--- src/rtl/riscv_mem_pkg.sv ---
// riscv_mem_pkg
//   Shared types and constants for the fetch/data memory port arbiter:
//   FSM state encoding, requester ids and the default watchdog limit.
package riscv_mem_pkg;

  typedef enum logic [1:0] {
    IDLE = 2'd0,
    BUSY = 2'd1,
    RESP = 2'd2
  } arb_state_t;

  localparam logic PORT_IF = 1'b0;
  localparam logic PORT_D  = 1'b1;

  localparam int DEF_TIMEOUT = 15;

endpackage

--- src/rtl/mem_arb_watchdog.sv ---
// mem_arb_watchdog
//   Saturating cycle counter used to abort memory accesses that are never
//   acknowledged.
//   Ports:
//     clk, rst_n  clock, async active-low reset
//     clr         zero the count (access start)
//     en          count this cycle (waiting on memory)
//     expired     count has reached TIMEOUT
module mem_arb_watchdog
  import riscv_mem_pkg::*;
#(
  parameter int TIMEOUT = DEF_TIMEOUT
) (
  input  logic clk,
  input  logic rst_n,
  input  logic clr,
  input  logic en,
  output logic expired
);

  localparam int CW = $clog2(TIMEOUT + 1);

  logic [CW-1:0] cnt;

  assign expired = (cnt == CW'(TIMEOUT));

  // Saturates at TIMEOUT so a stalled FSM can never see the count wrap.
  always_ff @(posedge clk or negedge rst_n) begin
    if (!rst_n)                cnt <= '0;
    else if (clr)              cnt <= '0;
    else if (en && !expired)   cnt <= cnt + CW'(1);
  end

endmodule

--- src/rtl/mem_port_arbiter.sv ---
// mem_port_arbiter
//   Round-robin arbiter sharing one single-port memory between the fetch
//   path (if_*) and the load/store path (d_*). One access in flight at a
//   time: IDLE -> BUSY (mem_valid high until mem_ready or watchdog abort)
//   -> RESP (one-cycle ready pulse to the granted requester) -> IDLE.
//   Ports:
//     clk, rst_n                 clock, async active-low reset
//     if_req/if_addr             fetch request, held until if_ready
//     if_ready/if_rdata          fetch completion pulse and data
//     d_req/d_we/d_addr/d_wdata  load/store request, held until d_ready
//     d_ready/d_rdata            data completion pulse and load data
//     err                        qualifies a ready pulse as a watchdog abort
//     mem_valid/mem_we/mem_addr/mem_wdata  memory request (registered)
//     mem_ready/mem_rdata        memory acknowledge and read data
module mem_port_arbiter
  import riscv_mem_pkg::*;
#(
  parameter int AW      = 32,
  parameter int DW      = 32,
  parameter int TIMEOUT = DEF_TIMEOUT
) (
  input  logic          clk,
  input  logic          rst_n,
  input  logic          if_req,
  input  logic [AW-1:0] if_addr,
  output logic          if_ready,
  output logic [DW-1:0] if_rdata,
  input  logic          d_req,
  input  logic          d_we,
  input  logic [AW-1:0] d_addr,
  input  logic [DW-1:0] d_wdata,
  output logic          d_ready,
  output logic [DW-1:0] d_rdata,
  output logic          err,
  output logic          mem_valid,
  output logic          mem_we,
  output logic [AW-1:0] mem_addr,
  output logic [DW-1:0] mem_wdata,
  input  logic          mem_ready,
  input  logic [DW-1:0] mem_rdata
);

  arb_state_t    state;
  logic          gnt_id;
  logic          last_gnt;
  logic          any_req;
  logic          gnt_sel;
  logic          wd_clr;
  logic          wd_en;
  logic          wd_expired;
  logic [DW-1:0] resp_data;

  assign any_req = if_req | d_req;

  // On a tie the requester that did not win last time gets the grant.
  always_comb begin
    gnt_sel = PORT_IF;
    if (if_req && d_req) gnt_sel = ~last_gnt;
    else if (d_req)      gnt_sel = PORT_D;
  end

  assign wd_clr    = (state == IDLE) && any_req;
  assign wd_en     = (state == BUSY) && !mem_ready;
  // Aborted accesses return zero data.
  assign resp_data = mem_ready ? mem_rdata : '0;

  mem_arb_watchdog #(.TIMEOUT(TIMEOUT)) u_wdog (
    .clk     (clk),
    .rst_n   (rst_n),
    .clr     (wd_clr),
    .en      (wd_en),
    .expired (wd_expired)
  );

  always_ff @(posedge clk or negedge rst_n) begin
    if (!rst_n) begin
      state     <= IDLE;
      gnt_id    <= PORT_IF;
      last_gnt  <= PORT_D;
      mem_valid <= 1'b0;
      mem_we    <= 1'b0;
      mem_addr  <= '0;
      mem_wdata <= '0;
      if_ready  <= 1'b0;
      d_ready   <= 1'b0;
      if_rdata  <= '0;
      d_rdata   <= '0;
      err       <= 1'b0;
    end else begin
      case (state)
        IDLE: begin
          if (any_req) begin
            gnt_id    <= gnt_sel;
            last_gnt  <= gnt_sel;
            mem_valid <= 1'b1;
            if (gnt_sel == PORT_IF) begin
              mem_we    <= 1'b0;
              mem_addr  <= if_addr;
              mem_wdata <= '0;
            end else begin
              mem_we    <= d_we;
              mem_addr  <= d_addr;
              mem_wdata <= d_wdata;
            end
            state <= BUSY;
          end
        end
        BUSY: begin
          // mem_ready takes priority over an expiring watchdog.
          if (mem_ready || wd_expired) begin
            mem_valid <= 1'b0;
            err       <= !mem_ready;
            if (gnt_id == PORT_IF) begin
              if_ready <= 1'b1;
              if_rdata <= resp_data;
            end else begin
              d_ready  <= 1'b1;
              d_rdata  <= resp_data;
            end
            state <= RESP;
          end
        end
        RESP: begin
          // Requests are not looked at here, so a still-high req from the
          // requester being answered is not granted a second time.
          if_ready <= 1'b0;
          d_ready  <= 1'b0;
          err      <= 1'b0;
          state    <= IDLE;
        end
        default: state <= IDLE;
      endcase
    end
  end

endmodule

--- config.mk ---
export PLATFORM = ihp-sg13g2
export DESIGN_NAME = mem_port_arbiter
export DESIGN_NICKNAME = d
export VERILOG_FILES = /design/src/rtl/riscv_mem_pkg.sv /design/src/rtl/mem_arb_watchdog.sv /design/src/rtl/mem_port_arbiter.sv
export SDC_FILE = /design/constraint.sdc
export NUM_CORES = 1
export LEC_CHECK = 0
export CAP_MARGIN = 20
export CORE_MARGIN = 22
export CORE_UTILIZATION = 40
export CTS_CLUSTER_DIAMETER = 100
export DETAILED_ROUTE_END_ITERATION = 10
export DONT_BUFFER_PORTS = 1
export GPL_ROUTABILITY_DRIVEN = 0
export SETUP_SLACK_MARGIN = 0.1
export SYNTH_ARGS = -nofsm -noshare
export SYNTH_HDL_FRONTEND = slang
export SYNTH_SLANG_ARGS = --single-unit
--- constraint.sdc ---
create_clock -name clk -period 0.91 [get_ports clk]
set_input_delay 0.182 -clock clk [delete_from_list [all_inputs] [get_ports clk]]
set_output_delay 0.182 -clock clk [all_outputs]
set_load 0.05 [all_outputs]
--- ihp-sg13g2_excerpts/config.mk ---
# Excerpt of ihp-sg13g2/config.mk
# A value set with ?= is a default, which the design's own settings replace.
export DONT_USE_CELLS += \
sg13g2_lgcp_1 \
sg13g2_sighold \
sg13g2_slgcp_1 \
sg13g2_dfrbp_2
export CORE_MARGIN ?= 17.5
export PLACE_DENSITY ?= 0.65
export MIN_ROUTING_LAYER    ?= Metal2
export MAX_ROUTING_LAYER    ?= Metal5
--- ihp-sg13g2_excerpts/tech.lef ---
# Excerpt of ihp-sg13g2/lef/sg13g2_tech.lef
LAYER Metal2
  TYPE ROUTING ;
  DIRECTION VERTICAL ;
  PITCH 0.48 ;
  WIDTH 0.20 ;
END Metal2
LAYER Metal3
  TYPE ROUTING ;
  DIRECTION HORIZONTAL ;
  PITCH 0.42 ;
  WIDTH 0.20 ;
END Metal3
LAYER Metal4
  TYPE ROUTING ;
  DIRECTION VERTICAL ;
  PITCH 0.48 ;
  WIDTH 0.20 ;
END Metal4
LAYER Metal5
  TYPE ROUTING ;
  DIRECTION HORIZONTAL ;
  PITCH 0.42 ;
  WIDTH 0.20 ;
END Metal5
# Excerpt of ihp-sg13g2/lef/sg13g2_stdcell.lef
SITE CoreSite
  CLASS CORE ;
  SIZE 0.48 BY 3.78 ;
END CoreSite
--- ihp-sg13g2_excerpts/setRC.tcl ---
# Excerpt of ihp-sg13g2/setRC.tcl
# Resistance in kohm and capacitance in pF, per um of wire. Final timing uses extracted values instead.
set_layer_rc -layer Metal2 -resistance 2.53519E-03 -capacitance 1.69121E-04
set_layer_rc -layer Metal3 -resistance 1.54329E-03 -capacitance 1.82832E-04
set_layer_rc -layer Metal4 -resistance 6.31424E-04 -capacitance 1.66454E-04
set_layer_rc -layer Metal5 -resistance 6.84051E-04 -capacitance 8.57431E-05
set_wire_rc -signal -resistance 2.07259E-03 -capacitance 1.73072E-04
set_wire_rc -clock -resistance 2.48603E-03 -capacitance 1.44812E-04
--- ihp-sg13g2_excerpts/cells.lib ---
/* Excerpt of the cell library that the flow read, with its values unchanged. It holds, for a
   selection of cell families, the type with the most instances after synthesis of run 1. It also
   covers part of the worst setup path after layout of run 1. Some of that path's arcs have their
   delay table, in full. The other tables are samples, cut to their first index points. Other cells,
   attributes and tables are omitted. */
/* ihp-sg13g2/lib/sg13g2_stdcell_typ_1p20V_25C.lib */
library (sg13g2_stdcell_typ_1p20V_25C) {
  delay_model : table_lookup;
  capacitive_load_unit (1,pf);
  leakage_power_unit : "1pW";
  time_unit : "1ns";
  voltage_unit : "1V";
  nom_temperature : 25;
  nom_voltage : 1.2;
  operating_conditions (sg13g2_stdcell_typ_1p20V_25C) {
    process : 1;
    temperature : 25;
    voltage : 1.2;
  }
  lu_table_template (TIMING_DELAY_7x7ds1) {
    variable_1 : input_net_transition;
    variable_2 : total_output_net_capacitance;
  }
  power_lut_template (passive_POWER_7x1ds1) {
    variable_1 : input_transition_time;
  }
  cell (sg13g2_dfrbpq_1) {
    area : 48.9888;
    cell_leakage_power : 510.516;
    pin (Q) {
      direction : "output";
      function : "IQ";
    }
    pin (CLK) {
      direction : "input";
      capacitance : 0.00276968;
      internal_power () {
        rise_power (passive_POWER_7x1ds1) {
          index_1 ("0.0186, 0.0966, 0.174");
          values ( \
            "0.0110468, 0.0106605, 0.0106869" \
          );
        }
      }
    }
    pin (D) {
      direction : "input";
      capacitance : 0.00141962;
    }
    pin (RESET_B) {
      direction : "input";
      capacitance : 0.00508666;
    }
    ff (IQ,IQN) {
      clear : "RESET_B'";
      clocked_on : "CLK";
      next_state : "D";
    }
  }
  cell (sg13g2_dlygate4sd3_1) {
    area : 16.3296;
    pin (X) {
      direction : "output";
      function : "A";
      timing () {
        related_pin : "A";
        timing_sense : positive_unate;
        timing_type : combinational;
        cell_rise (TIMING_DELAY_7x7ds1) {
          index_1 ("0.0186, 0.0966, 0.174, 0.3294, 0.6408, 1.263, 2.5074");
          index_2 ("0.001, 0.0234, 0.039, 0.0648, 0.108, 0.18, 0.3");
          values ( \
            "0.345051, 0.422955, 0.467798, 0.540285, 0.660611, 0.859992, 1.19218", \
            "0.385669, 0.463611, 0.508373, 0.581009, 0.70106, 0.900757, 1.23277", \
            "0.415674, 0.493533, 0.53849, 0.610883, 0.731079, 0.930462, 1.26296", \
            "0.461351, 0.539393, 0.584227, 0.656789, 0.776793, 0.976513, 1.30874", \
            "0.528205, 0.60632, 0.651133, 0.723748, 0.843957, 1.04332, 1.37549", \
            "0.623385, 0.701443, 0.746487, 0.818748, 0.938895, 1.13876, 1.4709", \
            "0.743936, 0.822147, 0.867085, 0.939523, 1.05976, 1.25922, 1.59155" \
          );
        }
      }
    }
    pin (A) {
      direction : "input";
      capacitance : 0.00150175;
    }
  }
  cell (sg13g2_inv_1) {
    area : 5.4432;
    cell_leakage_power : 63.0032;
    pin (Y) {
      direction : "output";
      function : "!(A)";
    }
    pin (A) {
      direction : "input";
      capacitance : 0.00286745;
    }
  }
  cell (sg13g2_nand3_1) {
    area : 9.072;
    pin (Y) {
      direction : "output";
      function : "!(A*B*C)";
      timing () {
        related_pin : "B";
        timing_sense : negative_unate;
        timing_type : combinational;
        cell_rise (TIMING_DELAY_7x7ds1) {
          index_1 ("0.0186, 0.0966, 0.174, 0.3294, 0.6408, 1.263, 2.5074");
          index_2 ("0.001, 0.0234, 0.039, 0.0648, 0.108, 0.18, 0.3");
          values ( \
            "0.0295372, 0.0930953, 0.136422, 0.208544, 0.327595, 0.527243, 0.85908", \
            "0.057047, 0.136423, 0.18092, 0.252667, 0.372284, 0.571684, 0.903882", \
            "0.0721303, 0.171405, 0.220565, 0.294749, 0.414805, 0.614123, 0.946171", \
            "0.0919035, 0.226326, 0.287454, 0.373062, 0.500542, 0.702267, 1.03455", \
            "0.116275, 0.306293, 0.388494, 0.499949, 0.652717, 0.873069, 1.21365", \
            "0.142293, 0.409546, 0.527117, 0.676919, 0.880621, 1.15463, 1.53984", \
            "0.164137, 0.535143, 0.703779, 0.922972, 1.20536, 1.57533, 2.06682" \
          );
        }
      }
    }
    pin (A) {
      direction : "input";
      capacitance : 0.00287977;
    }
    pin (B) {
      direction : "input";
      capacitance : 0.00300949;
    }
    pin (C) {
      direction : "input";
      capacitance : 0.00297917;
    }
  }
  cell (sg13g2_nand4_1) {
    area : 10.8864;
    cell_leakage_power : 91.5718;
    pin (Y) {
      direction : "output";
      function : "!(A*B*C*D)";
      timing () {
        related_pin : "A";
        timing_sense : negative_unate;
        timing_type : combinational;
        cell_fall (TIMING_DELAY_7x7ds1) {
          index_1 ("0.0186, 0.0966, 0.174, 0.3294, 0.6408, 1.263, 2.5074");
          index_2 ("0.001, 0.0234, 0.039, 0.0648, 0.108, 0.18, 0.3");
          values ( \
            "0.0571422, 0.23621, 0.358715, 0.560983, 0.899797, 1.46363, 2.40448", \
            "0.0832838, 0.269501, 0.392465, 0.595222, 0.934148, 1.49842, 2.43911", \
            "0.101703, 0.302745, 0.426483, 0.629321, 0.968394, 1.53301, 2.47339", \
            "0.128065, 0.362824, 0.492718, 0.69756, 1.03638, 1.60097, 2.54196", \
            "0.166688, 0.458366, 0.607765, 0.829731, 1.17673, 1.74079, 2.68016", \
            "0.222943, 0.598115, 0.783269, 1.04512, 1.43144, 2.02012, 2.9652", \
            "0.306275, 0.798252, 1.03454, 1.36326, 1.83016, 2.50546, 3.51282" \
          );
        }
      }
    }
    pin (A) {
      direction : "input";
      capacitance : 0.00287103;
    }
    pin (B) {
      direction : "input";
      capacitance : 0.00301034;
    }
    pin (C) {
      direction : "input";
      capacitance : 0.00302907;
    }
    pin (D) {
      direction : "input";
      capacitance : 0.00299934;
    }
  }
  cell (sg13g2_o21ai_1) {
    area : 9.072;
    cell_leakage_power : 126.64;
    pin (Y) {
      direction : "output";
      function : "!((A1+A2)*B1)";
    }
    pin (A1) {
      direction : "input";
      capacitance : 0.00337155;
    }
    pin (A2) {
      direction : "input";
      capacitance : 0.0033406;
    }
    pin (B1) {
      direction : "input";
      capacitance : 0.00320963;
    }
  }
}
* The excerpt's cells in the synthesized netlist of run 1
** Instances and area
- o21ai_1 :: number 167, area of all instances 1515.0 um^2
- dfrbpq_1 :: number 141, area of all instances 6907.4 um^2
- nand4_1 :: number 130, area of all instances 1415.2 um^2
- nand3_1 :: number 98, area of all instances 889.1 um^2
- inv_1 :: number 70, area of all instances 381.0 um^2
- other types (20) :: number 123, area of all instances 1279.1 um^2
- total :: number 729, area of all instances 12386.8 um^2

* Cell delays on the worst setup path of the routed design of run 1
Extracted parasitics: loads include the wires, and delays are computed at the effective capacitance, not at the whole load.
** Launch
- Path kind :: input -> register
- Input arrival :: 0.1820 ns
** Arcs
- dlygate4sd3_1 :: timing arc A -> X, edge in and out rise -> rise, input wire delay 0.0017 ns, input slew 0.0034 ns, fanout 24, output load 0.1209 pF, cell delay 0.6870 ns, output arrival 0.8707 ns
- nand4_1 :: timing arc A -> Y, edge in and out rise -> fall, input wire delay 0.0027 ns, input slew 0.4944 ns, fanout 1, output load 0.0156 pF, cell delay 0.3212 ns, output arrival 1.1946 ns
- nand3_1 :: timing arc B -> Y, edge in and out fall -> rise, input wire delay 0.0004 ns, input slew 0.2701 ns, fanout 1, output load 0.0088 pF, cell delay 0.1266 ns, output arrival 1.3216 ns
** At the end point
- Arrival :: 1.3217 ns
- Data required time :: 1.1392 ns
- Setup slack :: -0.1825 ns

==> metrics.md, run 1 <==
| Metric | Value |
|---|---|
| Result of the run | `finished, violations left` |
| Violations in the final reports | `negative hold slack, max-fanout violations, negative setup slack` |
| Category of the worst setup path capture point | `flip-flop` |
| Final Worst Setup Slack | `-182.5 ps` |
| Path category of the worst min-delay check | `input port to flip-flop` |
| Max-slew violations | `0` |
| Starting density of the core | `roughly two fifths` |
| CTS tree | `done` |
| Worst path required time | `1140 ps` |
| Number of buffers on the longest clock path | `3` |
| Max-cap check violation count | `0` |
| Proportion of synthesized area in mux cells | `0%` |
| Dominant synthesized flop cell | `sg13g2_dfrbpq_1` |
| Cell type with the highest aggregate area in the netlist | `sg13g2_dfrbpq_1` |
| Arrival @ worst endpoint | `1320 ps` |
| First-pass GRT wire length | `between 60,000 and 70,000 um` |
| Count of standard-cell rows | `46` |
| Count of port buffers added during placement | `0` |
| Die Footprint | `roughly 48,000 um2` |
| Core box area | `30,550 um2` |
| Post-route antenna net violation count | `0` |
| Root Buffer | `sg13g2_buf_8` |
| Flops & latches, synth | `141` |
| Fin Setup TNS | `-11,030 ps` |
| Leakage power figure | `approximately 850 nW` |
| Top-area cell type share of the netlist area | `a little under three fifths` |
| Number of sinks handled by clock tree synthesis | `~140` |
| Total via count in the routed design | `about 8,500` |
| Seq/Total Area, Yosys | `55.76%` |
| Setup slack after placement | `-234.7 ps` |
| Crit Path Max Fanout | `24` |
| Vias in the first global route | `7,977` |
| Post-detailed-placement half-perimeter wirelength | `25,440 um` |
| Dominant combinational cell family by area after synthesis | `simple AND/OR/NAND/NOR gates` |
| Finish-stage setup viols | `~130` |
| Layout overhead on the synthesized area | `77.72%` |
| Number of warnings printed during yosys synthesis | `1` |
| ANT cells | `0` |
| Yosys cell types | `25` |
| DRC violation count after routing | `0` |
| Post-route cell area | `22,010 um2` |
| Well Taps | `0` |
| Top-count cell post-synth | `sg13g2_o21ai_1` |
| Number of buffers inserted during clock tree synthesis | `between 40 and 50` |
| Via-per-instance ratio | `6.893` |
| Final core utilization | `approximately 72%` |
| Largest net degree at the start of global routing | `120` |
| Worst hold margin | `-76.99 ps` |
| Layout cell share with drive strength beyond 1 | `33.60%` |
| Overall power | `just over 40 mW` |
| Portion of the clock cycle consumed by the worst path in the final layout | `120.1%` |
| Top cells by area, synth | `sg13g2_dfrbpq_1 (56%), sg13g2_o21ai_1 (12%), sg13g2_nand4_1 (11%), sg13g2_nand3_1 (7.2%), sg13g2_inv_1 (3.1%)` |
| Worst IR Drop VDD | `18.86 mV` |
| Shortest period the worst path allows | `1092 ps` |
| Delay of the slowest cell on the worst path | `690 ps` |
| Nets in the synthesized netlist | `roughly 860` |
| Netlist Area Pre-Place | `12,390 um2` |
| Leading cell types by count after synthesis | `sg13g2_o21ai_1 (167), sg13g2_dfrbpq_1 (141), sg13g2_nand4_1 (130)` |
| Transition time at the pin with the least slew margin | `571.1 ps` |
| Number of antenna violations at the first check in global routing | `0` |
| Leftover overflow at the end of global routing | `0` |
| RSZ-0062 raised after global routing | `true` |
| Slowest CP cell | `sg13g2_dlygate4sd3_1` |
| 1st-iter DRT viols | `725` |
| Clock slew at reported path FFs | `30 ps` |
| Instance count after placement with tap cells included | `between 800 and 900` |
| Routed wire length | `46,950 um` |
| Placed standard-cell area | `13,960 um2` |
| Final cell count without fillers | `approximately 1,200` |
| Clock H-tree levels | `5` |
| Number of max-fanout violations in the final report | `3` |
| Simple logic cell fraction of the synthesized area | `between 20% and 30%` |
| Synthesized netlist cell count | `729` |
| P per Cell Area | `1829 nW/um2` |
| Clock Latency Late Sink | `380 ps` |
| Number of optimization iterations in the first detailed-route pass | `7` |
| Total global-route track usage | `11.76%` |
| Fraction of the mapped netlist area in compound gates | `12.99%` |
| Slew Limit Headroom | `slightly below 80%` |
| Final worst clock skew | `20.24 ps` |
| Kind of start point of the critical path | `input port` |
| Number of nets in the finished design | `1,361` |
| Post-DR wirelength/cell | `37.92 um` |
| Synthesized area per cell | `16.99 um2` |
| Parity-gate share of the synthesized area counting xor and xnor cells | `0%` |
| FMAX | `between 0.9 and 1 GHz` |
| X dimension of the die | `around 220 um` |
| CP cell instances | `dlygate4sd3_1, nand4_1, nand3_1` |
| Critical path class | `input port to flip-flop` |
| Number of top-level pins | `around 270` |
| Die H | `220.0 um` |
| Fin. Hold Viols | `78` |
-- where the power goes --
part	switching, mW	internal (mW)	total [mW]
Sequential	2.12	12.3	14.4
Clock	2.41	5.26	7.67
Combinational	8.82	9.34	18.2
-- layout by cell type (no fill, tap or decap), types with 2 or more instances in the layout --
cell type             synthesis  layout
sg13g2_buf_2                 34      21
sg13g2_buf_4                 16      13
sg13g2_a21oi_2                1       2
sg13g2_buf_8                  7     194
sg13g2_dlygate4sd3_1          0     134
sg13g2_buf_16                 0      38
sg13g2_buf_1                 29     182
sg13g2_a21o_1                 2       2
sg13g2_nand2_2                1       2
sg13g2_a22oi_1                2       2
sg13g2_nor2_2                 2       4
sg13g2_nand3_1               98      98
sg13g2_nand2_1                5       4
sg13g2_nand4_1              130     130
sg13g2_and4_1                 2       2
sg13g2_inv_1                 70      83
sg13g2_nor3_1                 4       3
sg13g2_dfrbpq_2               0     138
sg13g2_dfrbpq_1             141       3
sg13g2_nand2b_1               6       5
sg13g2_o21ai_1              167     167
-- metal layers --
metal	vias to the layer above	track usage (%)	routed length [um]
Metal1	3768	-	-
Metal2	4093	29.88	22880
Metal3	660	17.78	19600
Metal4	12	0.8625	4431
Metal5	-	0.007201	45
-- path summary, 6_finish.rpt --
path,startpoint,to,slack (ps),depth (start not counted)
max in group asynchronous,rst_n,mem_wdata[29],160,3
hold reg to reg,mem_valid,mem_valid,300,2
setup / recovery,d_req,mem_addr[31],-180,3
setup reg to reg,state[0],d_rdata[7],-180,7
hold / removal,mem_ready,d_rdata[6],-80,2
min in group asynchronous,rst_n,mem_wdata[28],-50,0
-- state kept, by name (all words and copies together), names as in the netlist --
name,count
if_ready,1
mem_wdata,32
mem_valid,1
mem_we,1
d_rdata,32
mem_addr,32
err,1
d_ready,1
last_gnt,1
gnt_id,1
if_rdata,32
state,2
u_wdog.cnt,4
-- critical path, delay by kind of cell --
kind                   cells  cell delay (ps)
AND/OR/NAND/NOR            2              450
buffers and inverters      1              690
-- logic make-up (layout without fill, tap and decap cells) --
family	count (synthesis)	after routing
compound gates	175	175
buf+inv	156	665
flops	141	141
simple gates	257	257
-- timing repair --
item,CTS,global route
hold buffers,130,4
setup endpoints to repair,274,273
gates resized for setup,533,34
setup buffers,99,53
hold endpoints to repair,154,84
pin swaps,101,83
-- cell type report --
cell class / instances / area [um2]
sequential: 141 / 7158
timing repair buffer: 533 / 8684
multi-input combinational: 432 / 4217
clock inverter: 13 / 70.76
clock buffer: 49 / 1504
inverter: 70 / 381.0
fill: 1119 / 8533
Note: power is estimated with default switching activity, not from simulation.
==> inputs of run 2 (changes only) <==
--- a/config.mk
+++ b/config.mk
@@ -5,8 +5,9 @@
 export SDC_FILE = /design/constraint.sdc
 export NUM_CORES = 1
 export LEC_CHECK = 0
+export ABC_AREA = 1
 export CAP_MARGIN = 20
-export CORE_MARGIN = 22
+export CORE_MARGIN = 35
 export CORE_UTILIZATION = 40
 export CTS_CLUSTER_DIAMETER = 100
 export DETAILED_ROUTE_END_ITERATION = 10
==> constraint.sdc (replaced) <==
create_clock -name clk -period 1.1 [get_ports clk]
set_input_delay 0.22 -clock clk [delete_from_list [all_inputs] [get_ports clk]]
set_output_delay 0.22 -clock clk [all_outputs]
set_load 0.05 [all_outputs]
==> run 2 against run 1 <==
Compared with the run above: the flow finishes with violations (negative hold slack, max-fanout violations); cell area is 28% lower; critical path depth is 5 higher; hold slack better by 48 ps; critical endpoint is now mem_addr[1]; non-clock buffer count is 318 lower; wire length is 21% lower; largest power group is now sequential cells.
==> metrics.md, run 2 <==
| Metric | Value |
|---|---|
| Synthesized netlist cell count | `666 (was 729)` |
| Clock share of power | `24.3% (was 19.0%)` |
| FMAX | `0.9699 GHz` |
| Via-per-instance ratio | `6.527 (was 6.893)` |
| Proportion of synthesized area in mux cells | `0% (unchanged)` |
| Shortest period the worst path allows | `1031 ps` |
| Count of port buffers added during placement | `0 (unchanged)` |
| Finish-stage setup viols | `0 (was 129)` |
| Critical path class | `flip-flop to flip-flop (was input port to flip-flop)` |
| Portion of the clock cycle consumed by the worst path in the final layout | `between 90% and 100%` |
| Total via count in the routed design | `5,842 (was 8,533)` |
| RSZ-0062 raised after global routing | `true (unchanged)` |
| Total global-route track usage | `8.057% (was 11.76%)` |
| Transition time at the pin with the least slew margin | `294.2 ps (was 571.1 ps)` |
| Synthesized area per cell | `16.86 um2 (was 16.99 um2)` |
| Switching part of the total power | `35.15% (was 33.17%)` |
| Nets in the synthesized netlist | `800 (was 863)` |
| Routed wl Metal4 | `1875 um (was 4431 um)` |
| Top-count cell post-synth | `sg13g2_nand2_1 (was sg13g2_o21ai_1)` |
| Detailed-routed wire length on Metal3 | `17,550 um (was 19,600 um)` |
| Final Worst Setup Slack | `68.98 ps (was -182.5 ps)` |
| Netlist Area Pre-Place | `11,230 um2 (was 12,390 um2)` |
| Clock H-tree levels | `5 (unchanged)` |
| Clock Latency Late Sink | `370 ps (was 380 ps)` |
| Destination of the worst register-to-register timing path | `mem_addr[1] (was d_rdata[7])` |
| Most frequent standard cell in the layout excluding fill and tap cells | `sg13g2_nand2_1 (was sg13g2_buf_8)` |
| Critical register-to-register path startpoint | `last_gnt (was state[0])` |
| Worst path required time | `1340 ps (was 1140 ps)` |
| CTS tree | `done (unchanged)` |
| Violations in the final reports | `negative hold slack, max-fanout violations (was negative hold slack, max-fanout violations, negative setup slack)` |
| Number of antenna violations at the first check in global routing | `0 (unchanged)` |
| Number of buffers on the longest clock path | `3 (unchanged)` |
| Root Buffer | `sg13g2_buf_8 (unchanged)` |
| Post-route antenna net violation count | `0 (unchanged)` |
| Yosys cell types | `17 (was 25)` |
| Share of power burned in registers | `58.1% (was 35.8%)` |
| 1st-iter DRT viols | `438 (was 725)` |
| Layout cell share with drive strength beyond 1 | `16.98% (was 33.60%)` |
| Count of standard-cell rows | `43 (was 46)` |
| Internal cell power | `16.60 mW (was 26.90 mW)` |
| Path category of the worst min-delay check | `input port to asynchronous set/reset pin (was input port to flip-flop)` |
| Clock slew at reported path FFs | `30 ps (about the same)` |
| Final cell count without fillers | `895 (was 1,238)` |
| Instance count after placement with tap cells included | `691 (was 886)` |
| First-pass GRT wire length | `49,000 um (was 63,640 um)` |
| Seq/Total Area, Yosys | `61.53% (was 55.76%)` |
| Routed Metal2 length | `17,340 um (was 22,880 um)` |
| Net switching component of the power | `8.995 mW (was 13.35 mW)` |
| Number of nets in the finished design | `1,018 (was 1,361)` |
| Crit Path Max Fanout | `7 (was 24)` |
| Fin. Hold Viols | `41 (was 78)` |
| Total area of multi-input combinational cells | `3600 um2 (was 4217 um2)` |
| Die H | `237.5 um (was 220.0 um)` |
| Core box area | `27,150 um2 (was 30,550 um2)` |
| Post-detailed-placement half-perimeter wirelength | `24,220 um (was 25,440 um)` |
| Post-DR wirelength/cell | `41.19 um (was 37.92 um)` |
| Fin Setup TNS | `0 ps (was -11,030 ps)` |
| DRC violation count after routing | `0 (unchanged)` |
| Top library cells by usage in the layout, fill and taps aside | `sg13g2_nand2_1 (237), sg13g2_dfrbpq_1 (135), sg13g2_dlygate4sd3_1 (130) (was sg13g2_buf_8 (194), sg13g2_buf_1 (182), sg13g2_o21ai_1 (167))` |
| Top cells by area, synth | `sg13g2_dfrbpq_1 (62%), sg13g2_nand2_1 (17%), sg13g2_nand4_1 (6.3%), sg13g2_o21ai_1 (3.0%), sg13g2_nand3_1 (2.7%) (was sg13g2_dfrbpq_1 (56%), sg13g2_o21ai_1 (12%), sg13g2_nand4_1 (11%), sg13g2_nand3_1 (7.2%), sg13g2_inv_1 (3.1%))` |
| Number of optimization iterations in the first detailed-route pass | `5 (was 7)` |
| Sequential cell area | `6918 um2 (was 7158 um2)` |
| Well Taps | `0 (unchanged)` |
| X dimension of the die | `237.5 um (was 220.0 um)` |
| Worst IR Drop VDD | `33.21 mV (was 18.86 mV)` |
| Number of top-level pins | `267 (unchanged)` |
| Leakage power figure | `887.6 nW (was 848.0 nW)` |
| Share of power burned in combinational logic | `17.6% (was 45.1%)` |
| Parity-gate share of the synthesized area counting xor and xnor cells | `0% (unchanged)` |
| Max-slew violations | `0 (unchanged)` |
| Slew Limit Headroom | `88.27% (was 77.22%)` |
| Cell type with the highest aggregate area in the netlist | `sg13g2_dfrbpq_1 (unchanged)` |
| Vias in the first global route | `5,723 (was 7,977)` |
| Fraction of the mapped netlist area in compound gates | `3.475% (was 12.99%)` |
| Flops & latches, synth | `141 (unchanged)` |
| Final worst clock skew | `6.142 ps (was 20.24 ps)` |
| Leading cell types by count after synthesis | `sg13g2_nand2_1 (267), sg13g2_dfrbpq_1 (141), sg13g2_nand4_1 (65) (was sg13g2_o21ai_1 (167), sg13g2_dfrbpq_1 (141), sg13g2_nand4_1 (130))` |
| Number of warnings printed during yosys synthesis | `1 (unchanged)` |
| Setup slack after placement | `52.89 ps (was -234.7 ps)` |
| Result of the run | `finished, violations left (unchanged)` |
| Starting density of the core | `41.35% (was 40.55%)` |
| Simple logic cell fraction of the synthesized area | `27.57% (was 20.77%)` |
| Dominant synthesized flop cell | `sg13g2_dfrbpq_1 (unchanged)` |
| Number of max-fanout violations in the final report | `1 (was 3)` |
| Worst reg2reg setup slack | `70 ps (was -180 ps)` |
| Die Footprint | `56,420 um2 (was 48,390 um2)` |
| Routed wire length | `36,870 um (was 46,950 um)` |
| Number of buffers inserted during clock tree synthesis | `49 (unchanged)` |
| Final-layout fill cell count | `1,251 (was 1,119)` |
| ANT cells | `0 (unchanged)` |
| Layout overhead on the synthesized area | `40.46% (was 77.72%)` |
| Max-cap check violation count | `0 (unchanged)` |
| Dominant combinational cell family by area after synthesis | `simple AND/OR/NAND/NOR gates (unchanged)` |
| Leftover overflow at the end of global routing | `0 (unchanged)` |
| Number of cell instances on the worst register-to-register path | `8 (was 7)` |
| Top-area cell type share of the netlist area | `61.53% (was 55.76%)` |
| Largest net degree at the start of global routing | `142 (was 120)` |
| Number of sinks handled by clock tree synthesis | `141 (unchanged)` |
| Worst hold margin | `-28.66 ps (was -76.99 ps)` |
| Arrival @ worst endpoint | `1270 ps (was 1320 ps)` |
| Category of the worst setup path capture point | `flip-flop (unchanged)` |
| Kind of start point of the critical path | `flip-flop (was input port)` |
| P per Cell Area | `1623 nW/um2 (was 1829 nW/um2)` |
==> run 2: changes by cell type in the layout (fill, tap and decap cells not counted), sizes merged, moves of 4 or more <==
cell         previous run  this run
o21ai                 167        37
dlygate4sd3           134       130
nor2                    5        13
nand3                  98        34
nand4                 130        65
inv                    83        65
buf                   448       134
nand2                   6       268
nand2b                  6         0
==> run 2: critical path: stages, from the launching register on <==
cell and delay, ps:
sg13g2_dfrbpq_1 170, sg13g2_inv_1 40, sg13g2_a21oi_1 110, sg13g2_nand2_1 110, sg13g2_inv_2 80, sg13g2_buf_1 130, sg13g2_buf_8 110, sg13g2_nand2_1 80
sg13g2_nand3_1 70
==> run 2: kinds of logic (layout without fill, tap and decap cells) <==
group | Yosys count | in the layout
AO/OA/AOI/OAI | 43 | 43
buffers and inverters | 100 | 329
flip-flops | 141 | 141
AND/OR/NAND/NOR | 382 | 382
==> run 2: how the worst max path moves through the flow <==
stage | from | end | slack (ps) | depth (start not counted)
after floorplan | mem_ready | d_rdata[10] | 250 | 8
after global placement | mem_ready | if_rdata[28] | 80 | 7
after detailed placement | mem_ready | if_rdata[30] | 50 | 7
after CTS | u_wdog.cnt[3] | if_rdata[30] | 80 | 9
after global routing | last_gnt | mem_addr[1] | -20 | 8
final | last_gnt | mem_addr[1] | 70 | 8
==> run 2: stage by stage <==
step | instance area [um2] | total power [mW] | utilization (%)
final | 15770 | 25.59 | 58.07
after global placement | 11350 | 17.89 | 41.81
after floorplan | 11230 | 16.42 | -
after CTS | 15090 | 24.62 | 55.57
after global routing | 15770 | 26.58 | 58.07
after detailed placement | 11350 | 18.04 | 41.81
==> run 2: cell type report <==
cell class	instances	share of cell area, %
Timing Repair Buffer	215	21.47
Sequential cell	141	43.88
Clock inverter	13	0.4488
Inverter	52	1.830
Multi-Input combinational cell	425	22.83
Clock buffer	49	9.540
==> run 2: repair_timing <==
action	CTS	global route
endpoints found under the hold margin	129	1
hold buffers	129	1
setup buffers	3	9
setup endpoints to repair	36	136
pin swaps	1	15
resized for setup	11	104
==> run 2: metal layers <==
layer	vias to the layer above	share of wire, %	global-route usage (%)
Metal5	-	0.29	0.04971
Metal4	14	5.1	0.3648
Metal3	306	48	13.94
Metal2	2802	47	18.32
Metal1	2720	-	-
==> run 2: power groups by stage <==
| stage | Sequential (mW) | Clock [mW] | Combinational [mW] |
|---|---|---|---|
| finish | 14.9 | 6.22 | 4.49 |
| global route | 15.1 | 6.56 | 4.91 |
| CTS | 14.9 | 6.24 | 3.48 |
| detailed placement | 14.9 | 0 | 3.12 |
| global placement | 14.9 | 0 | 2.98 |
| floorplan | 14.1 | 0 | 2.36 |
==> inputs of run 3 (changes only) <==
--- a/config.mk
+++ b/config.mk
@@ -7,12 +7,14 @@
 export LEC_CHECK = 0
 export ABC_AREA = 1
 export CAP_MARGIN = 20
-export CORE_MARGIN = 35
-export CORE_UTILIZATION = 40
+export CELL_PAD_IN_SITES_DETAIL_PLACEMENT = 1
+export CELL_PAD_IN_SITES_GLOBAL_PLACEMENT = 2
+export CORE_UTILIZATION = 38
 export CTS_CLUSTER_DIAMETER = 100
 export DETAILED_ROUTE_END_ITERATION = 10
 export DONT_BUFFER_PORTS = 1
 export GPL_ROUTABILITY_DRIVEN = 0
+export PLACE_DENSITY_LB_ADDON = 0.1
 export SETUP_SLACK_MARGIN = 0.1
 export SYNTH_ARGS = -nofsm -noshare
 export SYNTH_HDL_FRONTEND = slang
==> run 3 against run 2 <==
Compared with the run above: the run still ends with negative hold slack, max-fanout violations unresolved; clock skew is 1.0 ps lower; setup slack better by 18 ps; combinational power is 1% higher; cell area is 0.58% higher; hold slack worse by 5.2 ps; critical path depth stayed put; maximum frequency is 1.7% higher; highest routed layer is now Metal4.
==> metrics.md, run 3 (synthesis results as in run 2) <==
| Metric | Value |
|---|---|
| Result of the run | `finished, violations left (unchanged)` |
| Violations in the final reports | `negative hold slack, max-fanout violations (unchanged)` |
| Die H | `206.9 um (was 237.5 um)` |
| Final worst clock skew | `5.118 ps (was 6.142 ps)` |
| Worst hold margin | `-33.85 ps (was -28.66 ps)` |
| Placed standard-cell area | `11,430 um2 (was 11,350 um2)` |
| Arrival @ worst endpoint | `1250 ps (was 1270 ps)` |
| Kind of start point of the critical path | `flip-flop (unchanged)` |
| Max-slew violations | `0 (unchanged)` |
| 1st-iter DRT viols | `256 (was 438)` |
| DRC violation count after routing | `0 (unchanged)` |
| Transition time at the pin with the least slew margin | `291.0 ps (was 294.2 ps)` |
| Worst IR Drop VDD | `37.85 mV (was 33.21 mV)` |
| Number of max-fanout violations in the final report | `1 (unchanged)` |
| Routed wl Metal4 | `305 um (was 1875 um)` |
| Number of sinks handled by clock tree synthesis | `141 (unchanged)` |
| X dimension of the die | `206.9 um (was 237.5 um)` |
| Clock slew at reported path FFs | `30 ps (about the same)` |
| P per Cell Area | `1601 nW/um2 (was 1623 nW/um2)` |
| Core box area | `29,150 um2 (was 27,150 um2)` |
| Sequential cell area | `6913 um2 (was 6918 um2)` |
| Count of standard-cell rows | `45 (was 43)` |
| FMAX | `0.9868 GHz (was 0.9699 GHz)` |
| Final-layout fill cell count | `1,815 (was 1,251)` |
| Leakage power figure | `895.8 nW (was 887.6 nW)` |
| Total global-route track usage | `9.328% (was 8.057%)` |
| Die Footprint | `42,800 um2 (was 56,420 um2)` |
| Delay of the slowest cell on the worst path | `190 ps (was 170 ps)` |
| Post-detailed-placement half-perimeter wirelength | `21,060 um (was 24,220 um)` |
| Overall power | `25.39 mW (was 25.59 mW)` |
| Slowest CP cell | `sg13g2_dfrbpq_2 (was sg13g2_dfrbpq_1)` |
| Post-route antenna net violation count | `0 (unchanged)` |
| Number of buffers on the longest clock path | `3 (unchanged)` |
| Max-cap check violation count | `0 (unchanged)` |
| Starting density of the core | `38.51% (was 41.35%)` |
| Shortest period the worst path allows | `1013 ps (was 1031 ps)` |
| Worst path required time | `1340 ps (about the same)` |
| Root Buffer | `sg13g2_buf_8 (unchanged)` |
| Post-route cell area | `15,860 um2 (was 15,770 um2)` |
| Worst reg2reg setup slack | `90 ps (was 70 ps)` |
| Number of top-level pins | `267 (unchanged)` |
| Vias in the first global route | `5,968 (was 5,723)` |
| Largest net degree at the start of global routing | `142 (unchanged)` |
| Slew Limit Headroom | `88.39% (was 88.27%)` |
| Category of the worst setup path capture point | `flip-flop (unchanged)` |
| Path category of the worst min-delay check | `input port to asynchronous set/reset pin (unchanged)` |
| CP cell instances | `nor2_2, o21ai_1, buf_1, nor2_2, buf_2, buf_4, nand2_1, nand3_1 (was inv_1, a21oi_1, nand2_1, inv_2, buf_1, buf_8, nand2_1, nand3_1)` |
| Clock H-tree levels | `5 (unchanged)` |
| Clock Latency Late Sink | `370 ps (about the same)` |
| CTS tree | `done (unchanged)` |
| First-pass GRT wire length | `44,960 um (was 49,000 um)` |
| Layout cell share with drive strength beyond 1 | `16.74% (was 16.98%)` |
| Most frequent standard cell in the layout excluding fill and tap cells | `sg13g2_nand2_1 (unchanged)` |
| Critical path class | `flip-flop to flip-flop (unchanged)` |
| Most prevalent standard cell on the critical path | `sg13g2_nor2_2 (was sg13g2_nand2_1)` |
| Count of port buffers added during placement | `0 (unchanged)` |
| Total area of multi-input combinational cells | `3607 um2 (was 3600 um2)` |
| Leftover overflow at the end of global routing | `0 (unchanged)` |
| RSZ-0062 raised after global routing | `true (unchanged)` |
| Post-DR wirelength/cell | `33.51 um (was 41.19 um)` |
| Fin Setup TNS | `0 ps (unchanged)` |
| Final core utilization | `54.40% (was 58.07%)` |
| Routed wire length | `30,430 um (was 36,870 um)` |
| Finish-stage setup viols | `0 (unchanged)` |
| Number of antenna violations at the first check in global routing | `0 (unchanged)` |
| Crit Path Max Fanout | `6 (was 7)` |
| Fin. Hold Viols | `30 (was 41)` |
| Well Taps | `0 (unchanged)` |
| ANT cells | `0 (unchanged)` |
| Portion of the clock cycle consumed by the worst path in the final layout | `92.13% (was 93.73%)` |
| Top library cells by usage in the layout, fill and taps aside | `sg13g2_nand2_1 (235), sg13g2_dfrbpq_1 (138), sg13g2_dlygate4sd3_1 (129) (was sg13g2_nand2_1 (237), sg13g2_dfrbpq_1 (135), sg13g2_dlygate4sd3_1 (130))` |
| Number of cell instances on the worst register-to-register path | `8 (unchanged)` |
| Total via count in the routed design | `5,352 (was 5,842)` |
| Number of optimization iterations in the first detailed-route pass | `4 (was 5)` |
| Detailed-routed wire length on Metal3 | `13,380 um (was 17,550 um)` |
| Number of buffers inserted during clock tree synthesis | `49 (unchanged)` |
| Via-per-instance ratio | `5.894 (was 6.527)` |
| Number of nets in the finished design | `1,031 (was 1,018)` |
| Layout overhead on the synthesized area | `41.26% (was 40.46%)` |
| Routed Metal2 length | `16,740 um (was 17,340 um)` |
run 3: cell types whose count changed in the layout (fill, tap and decap cells not counted):
cell                  change
sg13g2_dlygate4sd3_1      -1
sg13g2_buf_16             -1
sg13g2_nand2_2            +2
sg13g2_dfrbpq_1           +3
sg13g2_inv_2              +1
sg13g2_buf_2              -6
sg13g2_inv_1              -1
sg13g2_dfrbpq_2           -3
sg13g2_buf_1             +14
sg13g2_nand2_1            -2
sg13g2_buf_4              +7
run 3: report_power, final:
group	internal, mW	total [mW]	switching, mW
registers	10.1	14.7	4.60
logic	2.33	4.54	2.21
clock network	4.34	6.19	1.85
run 3: final timing paths:
| path | end | startpoint |
|---|---|---|
| worst max-delay path | mem_addr[30] | state[0] |
| worst min-delay path | mem_addr[2] | rst_n |
| worst max register to register | mem_addr[30] | state[0] |
| worst min register to register | u_wdog.cnt[3] | u_wdog.cnt[3] |
| max in group asynchronous | mem_wdata[15] | rst_n |
| min in group clk | if_rdata[19] | mem_ready |
run 3: what timing repair did:
item | 4_1_cts | 5_1_grt
resized for setup | 14 | 87
setup buffers | 6 | 18
pin swaps | 3 | 14
endpoints found under the hold margin | 129 | 2
hold buffers | 127 | 2
endpoints found under the setup margin | 50 | 130
run 3: metrics by stage:
step / worst slack, ps / cells
2_1_floorplan: 246.7 / 666
3_3_place_gp: 72.19 / 691
3_5_place_dp: -25.23 / 693
4_1_cts: 84.46 / 888
5_1_grt: 5.136 / 908
6_report: 86.58 / 908
run 3: routing by layer:
metal,share of wire (%),GRT usage [%]
Metal2,55,23.18
Metal3,44,14.83
Metal4,1.0,0.1561
Metal5,0,0
run 3: critical path, delay by kind of cell, from the launching register on:
kind / cells / cell delay (ps)
buffers and inverters: 3 / 330
and+or+nand+nor: 4 / 270
DFF: 1 / 190
AOI/OAI and AO/OA: 1 / 100
run 3: area by class of cell:
type	instances	share of cell area [%]
clock buffer	49	9.485
inverter	52	1.831
clock inverter	13	0.4462
timing repair buffer	228	21.90
sequential	141	43.59
multi-input combinational	425	22.75
